$ cat src/rtl/tdm_demux.sv
// tdm_demux: receive end of a TDM link.
// Words arrive one per valid beat, channel 0 first (flagged by in_sof).
// They are collected in a shadow buffer, and a complete frame is committed
// to y in one step, so y never mixes two frames.
// The slot counter sel tracks the channel expected for the next word.
//
// Optional feature, macro TDM_PARITY_EN:
//   - adds the in_par input, the even parity of d on each valid beat;
//   - a frame with any bad word is aborted (frame_err) instead of committed.
//
// Handshake: there is no ready.
//   - A word is consumed on every rising edge where in_valid=1.
//   - in_sof is only meaningful when in_valid=1.
//
// FSM state is visible on busy (1 = RECV, 0 = IDLE).
module tdm_demux #(
  parameter int WIDTH = 4,
  parameter int NCH   = 4
) (
  input  logic                   clk,
  input  logic                   rst,
  input  logic                   in_valid,
  input  logic                   in_sof,
  input  logic [WIDTH-1:0]       d,
`ifdef TDM_PARITY_EN
  input  logic                   in_par,
`endif
  output logic [NCH*WIDTH-1:0]   y,
  output logic [$clog2(NCH)-1:0] sel,
  output logic                   busy,
  output logic                   frame_done,
  output logic                   frame_err
);

  localparam int CW = $clog2(NCH);
  localparam int SW = (NCH - 1) * WIDTH;
  localparam logic [CW-1:0] LAST_SLOT = CW'(NCH - 1);
  localparam logic [CW-1:0] ONE_SLOT  = CW'(1);

  typedef enum logic {
    IDLE = 1'b0,
    RECV = 1'b1
  } state_t;

  // The last slot is never stored: it comes straight from d at commit time.
  // The shadow buffer therefore only holds slots 0..NCH-2.
  state_t                 state_q, state_d;
  logic [CW-1:0]          sel_q, sel_d;
  logic [SW-1:0]          shadow_q, shadow_d;
  logic [NCH*WIDTH-1:0]   y_q, y_d;
  logic                   done_q, done_d;
  logic                   err_q, err_d;

  // High when the frame ending on this beat must be aborted, not committed.
  logic                   frame_bad;

`ifdef TDM_PARITY_EN
  logic word_bad;
  logic par_flag_q, par_flag_d;

  assign word_bad = in_valid && (in_par != (^d));

  // Parity flag update.
  //   - Any accepted sof restarts the flag with that word's own check.
  //   - The flag accumulates across the middle words of the frame.
  //   - It clears at the last slot, whether the frame commits or aborts.
  always_comb begin
    par_flag_d = par_flag_q;
    if (in_valid) begin
      unique case (state_q)
        IDLE: begin
          if (in_sof) par_flag_d = word_bad;
        end
        RECV: begin
          if (in_sof)                  par_flag_d = word_bad;
          else if (sel_q == LAST_SLOT) par_flag_d = 1'b0;
          else                         par_flag_d = par_flag_q | word_bad;
        end
        default: par_flag_d = 1'b0;
      endcase
    end
  end

  // Parity flag register.
  always_ff @(posedge clk) begin
    if (rst) par_flag_q <= 1'b0;
    else     par_flag_q <= par_flag_d;
  end

  // The current word's own check counts too, so a bad last word still aborts.
  assign frame_bad = par_flag_q | word_bad;
`else
  assign frame_bad = 1'b0;
`endif

  // Next-state, slot counter, shadow writes and commit/abort decisions.
  always_comb begin
    state_d  = state_q;
    sel_d    = sel_q;
    shadow_d = shadow_q;
    y_d      = y_q;
    done_d   = 1'b0;
    err_d    = 1'b0;

    unique case (state_q)
      IDLE: begin
        // Only a sof beat opens a frame; other valid beats are dropped.
        if (in_valid && in_sof) begin
          shadow_d[0 +: WIDTH] = d;
          sel_d                = ONE_SLOT;
          state_d              = RECV;
        end
      end

      RECV: begin
        if (in_valid) begin
          if (in_sof) begin
            // Resync.
            //   - Discard the partial frame and restart on this word.
            //   - This is checked ahead of the last-slot case, so a sof on
            //     the last slot is a resync, not a commit.
            err_d                = 1'b1;
            shadow_d[0 +: WIDTH] = d;
            sel_d                = ONE_SLOT;
          end else if (sel_q == LAST_SLOT) begin
            // Last word: commit the whole frame at once, or abort it if the
            // frame is marked bad.
            if (frame_bad) begin
              err_d  = 1'b1;
            end else begin
              y_d    = {d, shadow_q};
              done_d = 1'b1;
            end
            sel_d   = '0;
            state_d = IDLE;
          end else begin
            shadow_d[int'(sel_q) * WIDTH +: WIDTH] = d;
            sel_d = sel_q + ONE_SLOT;
          end
        end
      end

      default: begin
        state_d = IDLE;
        sel_d   = '0;
      end
    endcase
  end

  // State and datapath registers.
  //   - rst overrides every input.
  //   - A reset mid-frame drops the partial frame without raising frame_err.
  always_ff @(posedge clk) begin
    if (rst) begin
      state_q  <= IDLE;
      sel_q    <= '0;
      shadow_q <= '0;
      y_q      <= '0;
      done_q   <= 1'b0;
      err_q    <= 1'b0;
    end else begin
      state_q  <= state_d;
      sel_q    <= sel_d;
      shadow_q <= shadow_d;
      y_q      <= y_d;
      done_q   <= done_d;
      err_q    <= err_d;
    end
  end

  assign y          = y_q;
  assign sel        = sel_q;
  assign busy       = (state_q == RECV);
  assign frame_done = done_q;
  assign frame_err  = err_q;

endmodule
$ cat config.mk
export PLATFORM = ihp-sg13g2
export DESIGN_NAME = tdm_demux
export DESIGN_NICKNAME = d
export VERILOG_FILES = /design/src/rtl/tdm_demux.sv
export SDC_FILE = /design/constraint.sdc
export NUM_CORES = 1
export LEC_CHECK = 0
export ABC_AREA = 1
export BUFFER_PORTS_ARGS = -buffer_cell sg13g2_buf_2
export CORE_UTILIZATION = 49
export CTS_CLUSTER_DIAMETER = 30
export DETAILED_ROUTE_END_ITERATION = 12
export PLACE_DENSITY_LB_ADDON = 0.3
export SETUP_SLACK_MARGIN = 0.5
export SYNTH_ARGS = -nofsm -noshare
export SYNTH_HDL_FRONTEND = slang
export SYNTH_SLANG_ARGS = --single-unit
export TNS_END_PERCENT = 20
$ cat constraint.sdc
create_clock -name clk -period 1 [get_ports clk]
set_clock_uncertainty 0.1 [all_clocks]
set_input_delay 0.15 -clock clk [delete_from_list [all_inputs] [get_ports clk]]
set_output_delay 0.15 -clock clk [all_outputs]
set_load 0.05 [all_outputs]
-- Yosys cells after proc, flatten, opt, wreduce, memory -nomap -nowiden
Index checks and enable logic that the tools add are counted.
- input port bits: 8
- flip-flop bits (word level): 33
- output and inout port bits: 21
- logic and storage cells: 44
- multiplexer cells: 18
- reductions and logical operators: 7
- $add $sub $neg: 2
- shift operators: 2
- bitwise logic cells: 4
- equality and inequality tests: 4
- operators with widths (operator ; count):
    negation 4 -> 33 bit ; 1
    variable shift 4 x 33 -> 12 bit (first input constant) ; 1
    indexed part select 4 x 33 -> 12 bit ; 1
    2-to-1 mux 4 bit ; 4
    bitwise mux 12 bit ; 1
    2-to-1 mux 2 bit ; 4
    case mux 4 bit (2 select lines) ; 1
    AND reduction 4 bit ; 2
    2-to-1 mux 1 bit ; 6
    inequality test 2 bit (second input constant) ; 2
    inverter 1 bit ; 4
    case mux 2 bit (2 select lines) ; 1
    OR reduction 4 bit ; 1
    inequality test 3 bit (second input constant) ; 1
    AND reduction 3 bit ; 1
    OR reduction 3 bit ; 1
    adder 2 x 1 -> 2 bit (second input constant) ; 1
    == test 2 bit (second input constant) ; 1
    case mux 1 bit (2 select lines) ; 1
    AND reduction 2 bit ; 1
    logical AND 1 bit ; 1

-- Logic depth before layout (Yosys ltp)
Gate-level depths: netlist of run 1.
- depth after elaboration: 7
- gate-level depth with buffers: 8
- gate-level depth less buffers: 6

-- Worst setup path before layout of run 1
Ideal clock, no wire load.
- kind: register -> register
- start: register state_q, in the netlist busy
- end: register y_q[15], in the netlist y[15]
- data required time: 783 ps
- buffers on the path: 2
- data arrival time: 956 ps
- slack: -173 ps
- clock period less this slack: 1173 ps
- cell stages (with the launch flop): 7
- setup time: 117 ps
- path through: dfrbpq_1 nand3_1 buf_4 nor3_2 buf_8 nand2_1 nand2_1
- cells in the longest elaborated chain, start to end: 1
- ends and longest elaborated chain (element ; RTL line ; text):
    start, declared ; 47 ; state_t state_q, state_d;
    start signal, assigned ; 162 ; state_q <= state_d;
    AND reduction 4 bit (no source line) ; n/a ;
    end signal, assigned ; 165 ; y_q <= y_d;
    end, declared ; 50 ; logic [NCH*WIDTH-1:0] y_q, y_d;
No other way between the ends.
A chain may end at the register's enable or synchronous reset.

-- Worst setup path in the final report of run 1
- start: register sel_q[1], in the netlist sel[1]
- end: register y_q[1], in the netlist y[1]
- cells in the longest elaborated chain, start to end: 2
- ends and longest elaborated chain (element ; RTL line ; text):
    start, declared ; 48 ; logic [CW-1:0] sel_q, sel_d;
    start signal, assigned ; 163 ; sel_q <= sel_d;
    == test 2 bit ; 125 ; end else if (sel_q == LAST_SLOT) begin
    AND reduction 4 bit (no source line) ; n/a ;
No other way between the ends.

==> flow_summary.rst, run 1 <==
.. list-table::
   :header-rows: 1

   * - Metric
     - Value
   * - Metal2 Use GR
     - 14.2%
   * - Post-synthesis register bit count
     - 33
   * - Sequential-to-total area share from yosys stat
     - 61.3%
   * - Number of max-fanout violations in the final report
     - 0
   * - HPWL after detailed placement
     - 3350 um
   * - Final setup violation count
     - 0
   * - Required time of the worst setup path
     - 1.01 ns
   * - RSZ-0062 raised after global routing
     - yes
   * - Final setup margin
     - 0.00476 ns
   * - Fmax achieved
     - 1000 MHz
   * - Most area-hungry cell type in the Yosys netlist
     - sg13g2_dfrbpq_1
   * - Overall power of the completed layout
     - 2.71 mW
   * - Number of DRC violations after detailed routing
     - 0
   * - Final cycle utilization of the critical path
     - 99.5%
   * - Endpoint of the worst hold path
     - shadow_q[10]
   * - Number of iterations in the first detailed-routing pass
     - 4
   * - Biggest area contributors in the synthesized netlist
     - sg13g2_dfrbpq_1 (61%), sg13g2_nand2_1 (17%), sg13g2_nor3_1 (5.8%)
   * - Worst hold path cell count
     - 2
   * - Clock slew at reported path FFs
     - 0.04 ns
   * - Placeable core region
     - 5240 um2
   * - Combined area of all synthesized cells
     - 2640 um2
   * - GRT Metal3 Usage
     - 9.14%
   * - Placement Cell Area
     - 3300 um2
   * - Switching share of total power
     - 17.0%
   * - Yosys top cell area share
     - 61.3%
   * - Number of buffers inserted during clock tree synthesis
     - 9
   * - Maximum vdd drop
     - 7.25 mV
   * - Critical Path Fanout Max
     - 8
   * - Final TNS setup
     - 0 ns
   * - Hold violation count in the final report
     - 0
   * - HP Class
     - primary input to flop
   * - Routability-driven placement congestion ratio
     - 0.474
   * - Ports placed on the boundary
     - 29
   * - Share of power burned in registers
     - 67.7%
   * - Setup CP Type
     - flop to flop
   * - Maximum clock path buffer count
     - 2
   * - Worst slack at placement
     - -0.0386 ns
   * - Final core utilization
     - 74.5%
   * - Logic depth of the worst register-to-register path
     - 6
   * - Cell count after synthesis
     - 161
   * - Height of the chip
     - 108 um
   * - Net count reported at finish
     - 264
   * - Number of global-route vias before repair
     - 1273
   * - Largest net degree at the start of global routing
     - 9
   * - Antenna violations before repair
     - 0
   * - Metal4 track demand over resource
     - 0%
   * - Total Die Area
     - 11700 um2
   * - Core Rows
     - 19
   * - Number of standard cells in the final layout excluding fillers
     - 261
   * - Reg-to-reg endpoint
     - y[1]
   * - Effective utilization at floorplan
     - 50.3%
   * - Minimum clock period after layout
     - 0.995 ns
   * - Wire length of the first global-routing pass
     - 7240 um
   * - Skew-Pair Late Insertion Delay
     - 0.22 ns
   * - Fin. max-slew vios
     - 0
   * - Combinational fraction of design power
     - 6.7%
   * - FF-to-FF setup slack
     - 0.005 ns
   * - CP startpoint kind
     - flop
   * - Share of cells above drive strength 1
     - 31.8%
   * - Crit path capture type
     - flop
   * - Drt wl/cell
     - 19.3 um
   * - Data arrival at the endpoint of the critical path
     - 1.00 ns
   * - Leakage power
     - 115 nW
   * - Internal power consumption
     - 2.25 mW
   * - Number of antenna cells inserted
     - 0
   * - Placed cells
     - 240
   * - CTS root buf
     - sg13g2_buf_4
   * - Power density of the placed cells
     - 693 nW/um2
   * - WHS
     - 0.0100 ns
   * - Clock share of power
     - 25.6%
   * - Hold Path Origin
     - rst
   * - Die Wd
     - 108 um
   * - Transition at the pin with the smallest max-transition slack
     - 0.151 ns
   * - Total wire length
     - 5050 um
   * - Total grt overflow
     - 0
   * - H-tree Lvls
     - 3
   * - Via count normalized by instance count
     - 4.73
   * - Worst r2r src
     - sel[1]
   * - Number of tap instances
     - 0
   * - Run status
     - finished, final reports clean
   * - Area Overhead vs Synth
     - 48.2%
   * - First DRT Iteration DRCs
     - 49
   * - Total routing resource utilization after global routing
     - 5.67%
   * - Number of warnings issued by yosys
     - 1
   * - Number of max-cap violations
     - 0
   * - Switching pwr
     - 0.459 mW
   * - Post-layout instance area
     - 3910 um2
   * - Count of buffers inserted at the top-level ports
     - 28
   * - Mean Syn Cell Area
     - 16.4 um2
   * - Max-Slew Margin vs Limit
     - 94.0%
   * - Clock sinks
     - 33
   * - Antenna Nets Post-Route
     - 0
   * - Layer with the highest usage after global routing
     - Metal2
   * - Count of different cell masters after synthesis
     - 18
   * - Via count
     - 1235
   * - CTS tree
     - done
sequential cells by signal (all words and copies together) (netlist names):
signal and count:
shadow_q 12, y 16, sel 2, frame_done 1
busy 1, frame_err 1
what timing repair did:
| item | 4_1_cts | 5_1_grt |
|---|---|---|
| gates resized for setup | 8 | 67 |
| hold endpoints to repair | 2 | 3 |
| setup endpoints to repair | 54 | 54 |
| cloned | 0 | 0 |
| pin swaps | 3 | 1 |
| setup buffers | 3 | 2 |
layer usage:
| layer | wire, um | vias to the layer above |
|---|---|---|
| Metal4 | 37 | 0 |
| Metal3 | 1970 | 8 |
| Metal2 | 3040 | 534 |
| Metal1 | - | 693 |
| Metal5 | 0 | - |
synth_stat cells, drive strengths merged:
| library cell | number |
|---|---|
| a21oi | 3 |
| nor2 | 13 |
| inv | 11 |
| o21ai | 2 |
| tiehi | 1 |
| nand2 | 61 |
| buf | 4 |
| nor3 | 18 |
| nand3 | 7 |
| nand2b | 4 |
| dfrbpq | 33 |
| nor2b | 4 |
critical path, cell delays in order, from the launching register on:
cell and delay (ns):
sg13g2_dfrbpq_2 0.21, sg13g2_nand2_1 0.12, sg13g2_nor3_2 0.13, sg13g2_buf_8 0.12
sg13g2_buf_16 0.08, sg13g2_nand2_1 0.07, sg13g2_nand2_1 0.06
kinds of logic (layout without fill, tap and decap cells):
family / count (synthesis) / count (layout) / synth area share [%]
other: 1 / 33 / 0.275
AOI/OAI and AO/OA: 5 / 5 / 1.72
buffers and inverters: 15 / 83 / 4.54
DFF: 33 / 33 / 61.3
and+or+nand+nor: 107 / 107 / 32.1
how the worst max path moves through the flow:
stage / end / from / slack, ns
after global placement: shadow_q[8] / in_sof / -0.01
final: y[1] / sel[1] / 0.005
after detailed placement: shadow_q[10] / in_sof / -0.04
after CTS: y[14] / busy / 0.05
after global routing: y[1] / busy / -0.08
after floorplan: y[15] / busy / -0.07
final cells by class:
type / count / area [um2]
clock inverter: 7 / 38.1
sequential: 33 / 1640
fill: 234 / 1330
clock buffer: 9 / 131
tie: 33 / 240
multi-input combinational: 112 / 947
inverter: 11 / 70.8
timing repair buffer: 56 / 838
placed cells by master, fill, tap and decap left out:
cell,synthesis,layout
sg13g2_buf_2,1,18
sg13g2_buf_8,1,18
sg13g2_nor2_2,1,4
sg13g2_nand3_1,7,7
sg13g2_nor3_2,1,2
sg13g2_buf_4,1,13
sg13g2_nand2b_1,4,4
sg13g2_dfrbpq_1,33,19
sg13g2_nor3_1,17,16
sg13g2_inv_4,1,2
sg13g2_tiehi,1,33
sg13g2_nor2b_1,4,4
sg13g2_buf_1,1,14
sg13g2_nand2_2,0,10
sg13g2_inv_1,10,16
sg13g2_dfrbpq_2,0,14
sg13g2_buf_16,0,2
sg13g2_nor2_1,12,9
sg13g2_o21ai_1,2,2
sg13g2_a21oi_1,3,3
sg13g2_nand2_1,61,51
power by group through the flow:
stage                     registers (mW)  clock network (mW)  logic (mW)
after floorplan                     1.86                   0      0.0774
after global placement              1.85                   0       0.143
after detailed placement            1.85                   0       0.145
after CTS                           1.83               0.697       0.151
after global routing                1.83               0.766       0.201
final                               1.83               0.692       0.183
Power figures use the tool's default switching activity.
==> run 2: changes to the inputs <==
- RECOVER_POWER: not set -> 100
- REMOVE_ABC_BUFFERS: not set -> 1
==> run 2 against run 1 <==
Sequential power about the same. Critical endpoint is now y[14]. Final area decreased by 9.2%. Count of clock-buffer cells in the layout unchanged. First-iteration DRC count grew 10%. Register-to-register slack better by 0.02 ns. Worst setup slack improved by 0.020 ns. Hold slack better by 0.029 ns.
==> flow_summary.rst, run 2 (synthesized netlist as in run 1, its figures left out) <==
.. list-table::
   :header-rows: 1

   * - Metric
     - Value
   * - Number of standard cells in the final layout excluding fillers
     - 255 (-2.3%)
   * - Number of max-fanout violations in the final report
     - 0 (unchanged)
   * - Most common cell type on the critical path
     - sg13g2_nand2_1
   * - Hold violation count in the final report
     - 0 (unchanged)
   * - Clock share of power
     - 25.0% (-0.6 points)
   * - Commonest non-fill, non-tap cells in the layout
     - sg13g2_nand2_1 (44), sg13g2_dfrbpq_1 (33), sg13g2_tiehi (33)
   * - Worst hold path cell count
     - 3 (+1)
   * - Ports placed on the boundary
     - 29 (unchanged)
   * - Number of tap instances
     - 0 (unchanged)
   * - Clock sinks
     - 33 (unchanged)
   * - Final setup violation count
     - 0 (unchanged)
   * - H-tree Lvls
     - 3 (unchanged)
   * - Setup CP Type
     - flop to flop
   * - Final setup margin
     - 0.0243 ns (+0.0195 ns)
   * - First DRT Iteration DRCs
     - 54 (+10%)
   * - Critical path's largest stage delay
     - 0.19 ns (-0.02 ns)
   * - Overall power of the completed layout
     - 2.65 mW (-1.9%)
   * - Final cycle utilization of the critical path
     - 97.6% (-2.0 points)
   * - Total routing resource utilization after global routing
     - 5.60% (-0.069 points)
   * - Placed cells
     - 237 (-1.3%)
   * - RSZ-0062 raised after global routing
     - yes
   * - Routability-driven placement congestion ratio
     - 0.492 (+3.6%)
   * - Antenna violations before repair
     - 0 (unchanged)
   * - HP Class
     - primary input to flop
   * - Transition at the pin with the smallest max-transition slack
     - 0.228 ns (+0.0766 ns)
   * - Wire length of the first global-routing pass
     - 7240 um (about the same)
   * - Core Rows
     - 19 (unchanged)
   * - GRT Metal3 Usage
     - 8.75% (-0.39 points)
   * - Via count normalized by instance count
     - 4.69 (-0.88%)
   * - Die Wd
     - 108 um (unchanged)
   * - Share of cells above drive strength 1
     - 23.5% (-8.3 points)
   * - Worst slack at placement
     - -0.0256 ns (+0.0130 ns)
   * - Combinational fraction of design power
     - 6.2% (-0.5 points)
   * - Clock slew at reported path FFs
     - 0.04 ns (about the same)
   * - Power density of the placed cells
     - 749 nW/um2 (+8.1%)
   * - Leakage power
     - 119 nW (+3.5%)
   * - Number of antenna cells inserted
     - 0 (unchanged)
   * - Largest net degree at the start of global routing
     - 9 (unchanged)
   * - Total wire length
     - 4420 um (-12%)
   * - Net count reported at finish
     - 258 (-2.3%)
   * - Commonest non-fill, non-tap cell in the layout
     - sg13g2_nand2_1
   * - Fmax achieved
     - 1020 MHz (+2.0%)
   * - Data arrival at the endpoint of the critical path
     - 0.98 ns (-0.02 ns)
   * - Max-Slew Margin vs Limit
     - 90.9% (-3.1 points)
   * - Number of iterations in the first detailed-routing pass
     - 4 (unchanged)
   * - Filler cell count in the final layout
     - 283 (+21%)
   * - Effective utilization at floorplan
     - 50.3% (unchanged)
   * - Metal4 track demand over resource
     - 0% (unchanged)
   * - Final TNS setup
     - 0 ns (unchanged)
   * - Share of power burned in registers
     - 68.8% (+1.1 points)
   * - Fin. max-slew vios
     - 0 (unchanged)
   * - Run status
     - finished, final reports clean
   * - Count of hold buffers inserted by post-cts repair
     - 0
   * - Skew-Pair Late Insertion Delay
     - 0.22 ns (about the same)
   * - Internal power consumption
     - 2.23 mW (-0.94%)
   * - Height of the chip
     - 108 um (unchanged)
   * - Total Die Area
     - 11700 um2 (unchanged)
   * - Required time of the worst setup path
     - 1.00 ns (about the same)
   * - Number of flip-flops in the largest register
     - 16 (unchanged)
   * - Antenna Nets Post-Route
     - 0 (unchanged)
   * - Switching pwr
     - 0.428 mW (-6.8%)
   * - Maximum vdd drop
     - 3.35 mV (-54%)
   * - Number of buffers inserted during clock tree synthesis
     - 9 (unchanged)
   * - Area Overhead vs Synth
     - 34.5%
   * - CTS tree
     - done
   * - Crit path capture type
     - flop
   * - Logic depth of the worst register-to-register path
     - 7 (+1)
   * - Total grt overflow
     - 0 (unchanged)
   * - Number of global-route vias before repair
     - 1238 (-2.7%)
   * - Metal2 Use GR
     - 14.4% (+0.20 points)
   * - CP startpoint kind
     - flop
   * - Number of DRC violations after detailed routing
     - 0 (unchanged)
   * - Placeable core region
     - 5240 um2 (unchanged)
   * - Minimum clock period after layout
     - 0.976 ns (-0.0195 ns)
   * - Layer with the highest usage after global routing
     - Metal2
   * - Drt wl/cell
     - 17.3 um (-10%)
   * - Critical Path Fanout Max
     - 7 (-1)
   * - Switching share of total power
     - 16.1% (-0.84 points)
   * - CP cell instances
     - nand3_1, buf_4, nor3_2, buf_2, buf_8, nand2_1, nand2_1
   * - Count of buffers inserted at the top-level ports
     - 28 (unchanged)
   * - Slowest cell on the critical path
     - sg13g2_dfrbpq_1
   * - Maximum clock path buffer count
     - 2 (unchanged)
   * - Number of max-cap violations
     - 0 (unchanged)
   * - HPWL after detailed placement
     - 3430 um (+2.4%)
   * - CTS root buf
     - sg13g2_buf_4
   * - Via count
     - 1196 (-3.2%)
==> run 2: cell types whose count changed in the layout (fill, tap and decap cells not counted), sizes merged <==
| cell | before | now |
|---|---|---|
| buf | 65 | 59 |
==> run 2: routing by layer <==
metal,vias to the layer above,wire length [um]
Metal2,504,2530
Metal3,10,1880
Metal4,0,18
Metal5,-,0
Metal1,682,-
==> run 2: metrics by stage <==
stage	hold WS [ns]	utilization, %	area (um2)
after floorplan	0.108	-	2810
after global routing	0.0356	67.7	3550
after detailed placement	0.177	61.7	3230
final	0.0385	67.7	3550
after CTS	0.0306	66.2	3470
after global placement	0.175	61.7	3230
==> run 2: timing repair <==
action	4_1_cts	5_1_grt
endpoints found under the setup margin	54	54
gates cloned	0	0
setup buffers	0	2
pin swaps	4	5
resized for setup	17	18
==> run 2: final timing paths <==
path	startpoint	end	slack, ns
max reg2reg	busy	y[14]	0.02
min reg2reg	y[10]	y[10]	0.18
max	busy	y[14]	0.02
min	d[0]	y[12]	0.04
==> run 2: cell type report <==
type	instances	area [um2]	area share, %
multi-input combinational	112	1010	28.4
sequential	33	1620	45.6
clock buffer	9	131	3.68
tie	33	240	6.76
timing repair buffer	50	450	12.7
clock inverter	7	38.1	1.07
inverter	11	65.3	1.84
==> run 2: power by group through the flow <==
stage | Clock (mW) | Sequential [mW] | Combinational [mW]
2_1_floorplan | 0 | 1.86 | 0.0690
3_3_place_gp | 0 | 1.85 | 0.142
3_5_place_dp | 0 | 1.85 | 0.145
4_1_cts | 0.680 | 1.83 | 0.153
5_1_grt | 0.746 | 1.83 | 0.181
6_report | 0.663 | 1.83 | 0.164
==> run 2: worst max-delay path, delay by kind of cell, from the launching register on <==
kind	cells	cell delay, ns
AND/OR/NAND/NOR	4	0.28
buffers and inverters	3	0.29
flip-flops	1	0.19
==> run 3: changes to the inputs <==
--- a/config.mk
+++ b/config.mk
@@ -8,5 +8,7 @@
 export ABC_AREA = 1
 export BUFFER_PORTS_ARGS = -buffer_cell sg13g2_buf_2
-export CORE_UTILIZATION = 49
+export CELL_PAD_IN_SITES_DETAIL_PLACEMENT = 1
+export CELL_PAD_IN_SITES_GLOBAL_PLACEMENT = 1
+export CORE_UTILIZATION = 39
 export CTS_CLUSTER_DIAMETER = 30
 export DETAILED_ROUTE_END_ITERATION = 12
==> constraint.sdc (replaced) <==
create_clock -name clk -period 1 [get_ports clk]
set_clock_uncertainty 0.1 [all_clocks]
set_input_delay 0.05 -clock clk [delete_from_list [all_inputs] [get_ports clk]]
set_output_delay 0.05 -clock clk [all_outputs]
set_load 0.05 [all_outputs]
==> run 3 against run 2 <==
The flow now finishes with violations (hold timing). Clock power increased by 2%. Cell count decreased by 0.78%. Register-to-register slack about the same. Non-clock buffer count decreased by 2. Combinational power increased by 18%. Count of clock-buffer cells in the layout unchanged. Sequential share of layout area decreased by 3.2 points. First-iteration DRC count increased by 3.7%. Via count increased by 2.6%. Hold slack got worse by 0.12 ns. Largest cell class unchanged. Largest power group unchanged.
==> flow_summary.rst, run 3 (synthesized netlist as in run 1, its figures left out) <==
.. list-table::
   :header-rows: 1

   * - Metric
     - Value
   * - Wire length of the first global-routing pass
     - 8440 um (+17%)
   * - Count of buffers inserted at the top-level ports
     - 28 (unchanged)
   * - Clock slew at reported path FFs
     - 0.04 ns (about the same)
   * - WHS
     - -0.0795 ns (-0.118 ns)
   * - Number of max-fanout violations in the final report
     - 0 (unchanged)
   * - Number of global-route vias before repair
     - 1351 (+9.1%)
   * - Worst r2r src
     - busy
   * - Routability-driven placement congestion ratio
     - 0.508 (+3.4%)
   * - Number of max-cap violations
     - 0 (unchanged)
   * - Total wire length
     - 5260 um (+19%)
   * - Data arrival at the endpoint of the critical path
     - 0.98 ns (about the same)
   * - Clock sinks
     - 33 (unchanged)
   * - Number of buffers inserted during clock tree synthesis
     - 9 (unchanged)
   * - Number of iterations in the first detailed-routing pass
     - 4 (unchanged)
   * - Die Wd
     - 117 um (+8.2%)
   * - Overall power of the completed layout
     - 2.69 mW (+1.5%)
   * - Final setup violation count
     - 0 (unchanged)
   * - Ports placed on the boundary
     - 29 (unchanged)
   * - Commonest non-fill, non-tap cell in the layout
     - sg13g2_nand2_2
   * - Commonest non-fill, non-tap cells in the layout
     - sg13g2_nand2_2 (34), sg13g2_tiehi (33), sg13g2_dfrbpq_1 (31)
   * - FF-to-FF setup slack
     - 0.02 ns (about the same)
   * - First DRT Iteration DRCs
     - 56 (+3.7%)
   * - Sum of routed wire segments on Metal2
     - 3130 um (+24%)
   * - Setup CP Type
     - flop to flop
   * - Hold violation count in the final report
     - 11 (+11)
   * - Post-layout instance area
     - 3820 um2 (+7.9%)
   * - Crit path capture type
     - flop
   * - Core Rows
     - 21 (+2)
   * - RSZ-0062 raised after global routing
     - yes
   * - Max-Slew Margin vs Limit
     - 91.3% (+0.36 points)
   * - Most common cell type on the critical path
     - sg13g2_buf_8
   * - Filler cell count in the final layout
     - 435 (+54%)
   * - Via count normalized by instance count
     - 4.85 (+3.4%)
   * - Failing checks
     - hold timing
   * - Area Overhead vs Synth
     - 45.1%
   * - Final core utilization
     - 59.0% (-8.6 points)
   * - CP startpoint kind
     - flop
   * - Footprint of the multi-input gates
     - 1080 um2 (+7.2%)
   * - Net count reported at finish
     - 256 (-0.78%)
   * - Final TNS setup
     - 0 ns (unchanged)
   * - Share of cells above drive strength 1
     - 41.1% (+18 points)
   * - Transition at the pin with the smallest max-transition slack
     - 0.219 ns (-0.00909 ns)
   * - Number of antenna cells inserted
     - 0 (unchanged)
   * - Critical Path Fanout Max
     - 4 (-3)
   * - Endpoint of the worst hold path
     - frame_err
   * - HPWL after detailed placement
     - 3830 um (+12%)
   * - CTS tree
     - done
   * - Skew-Pair Late Insertion Delay
     - 0.22 ns (about the same)
   * - Metal4 wirelength from detailed routing
     - 48 um (+170%)
   * - Largest net degree at the start of global routing
     - 9 (unchanged)
   * - Total routing resource utilization after global routing
     - 5.56% (-0.041 points)
   * - Total Die Area
     - 13700 um2 (+17%)
   * - Critical path's largest stage delay
     - 0.19 ns (about the same)
   * - Total grt overflow
     - 0 (unchanged)
   * - Sequential cell area
     - 1620 um2 (+0.22%)
   * - Number of flip-flops in the largest register
     - 16 (unchanged)
   * - Power density of the placed cells
     - 704 nW/um2 (-5.9%)
   * - Placed cells
     - 231 (-2.5%)
   * - Final setup margin
     - 0.0247 ns (+0.000408 ns)
   * - Hold Path Origin
     - in_sof
   * - Maximum vdd drop
     - 6.47 mV (+93%)
   * - Fin. max-slew vios
     - 0 (unchanged)
   * - Fmax achieved
     - 1030 MHz (about the same)
   * - Worst hold path cell count
     - 3 (unchanged)
   * - Worst slack at placement
     - -0.0521 ns (-0.0265 ns)
   * - Logic depth of the worst register-to-register path
     - 7 (unchanged)
   * - Final cycle utilization of the critical path
     - 97.5% (about the same)
   * - Placeable core region
     - 6480 um2 (+24%)
   * - Placement Cell Area
     - 3190 um2 (-1.3%)
   * - Drt wl/cell
     - 20.8 um (+20%)
   * - H-tree Lvls
     - 3 (unchanged)
   * - Leakage power
     - 165 nW (+38%)
   * - Required time of the worst setup path
     - 1.00 ns (about the same)
   * - HP Class
     - primary input to flop
   * - CP cell instances
     - nand3_1, buf_4, nor3_2, buf_8, buf_8, nand2_1, nand2_2
   * - Height of the chip
     - 117 um (+8.2%)
   * - Effective utilization at floorplan
     - 40.7% (-9.6 points)
   * - Number of DRC violations after detailed routing
     - 0 (unchanged)
   * - Metal3 wire len
     - 2080 um (+11%)
   * - Number of standard cells in the final layout excluding fillers
     - 253 (-0.78%)
   * - CTS root buf
     - sg13g2_buf_4
   * - Antenna violations before repair
     - 0 (unchanged)
   * - Number of tap instances
     - 0 (unchanged)
   * - Minimum clock period after layout
     - 0.975 ns (-0.000408 ns)
   * - Run status
     - complete, but fails checks
   * - Antenna Nets Post-Route
     - 0 (unchanged)
   * - Slowest cell on the critical path
     - sg13g2_dfrbpq_2
   * - Reg-to-reg endpoint
     - y[1]
   * - Via count
     - 1227 (+2.6%)
   * - Maximum clock path buffer count
     - 2 (unchanged)
run 3: layer usage:
metal,share of wire (%),global-route usage [%],vias to the layer above
Metal2,60,14.9,533
Metal3,40,8.19,13
Metal4,0.91,0,0
Metal5,0,0,-
Metal1,-,-,681
run 3: area by class of cell:
cell class | instances | area share, %
sequential | 33 | 42.4
multi-input combinational | 112 | 28.2
timing repair buffer | 48 | 16.8
tie | 33 | 6.26
clock buffer | 9 | 3.42
inverter | 11 | 1.94
clock inverter | 7 | 0.996
run 3: worst max path at each step:
stage	start	endpoint	depth (start not counted)
floorplan	busy	y[0]	4
global placement	busy	shadow_q[0]	7
detailed placement	busy	shadow_q[1]	7
CTS	busy	y[11]	6
global route	busy	y[8]	8
finish	busy	y[1]	7
run 3: critical path: cells and delay by family, from the launching register on:
kind	cells	cell delay, ns
buf+inv	3	0.29
simple gates	4	0.28
flops	1	0.19
run 3: power breakdown:
group	total, mW	switching [mW]	internal, mW
clock network	0.674	0.323	0.350
logic	0.193	0.116	0.0773
registers	1.83	0.0116	1.82
run 3: timing repair:
action / 4_1_cts / 5_1_grt
pin swaps: 7 / 11
resized for setup: 21 / 56
cloned: 0 / 0
setup buffers: 5 / 1
hold endpoints to repair: 11 / 11
endpoints found under the setup margin: 54 / 54
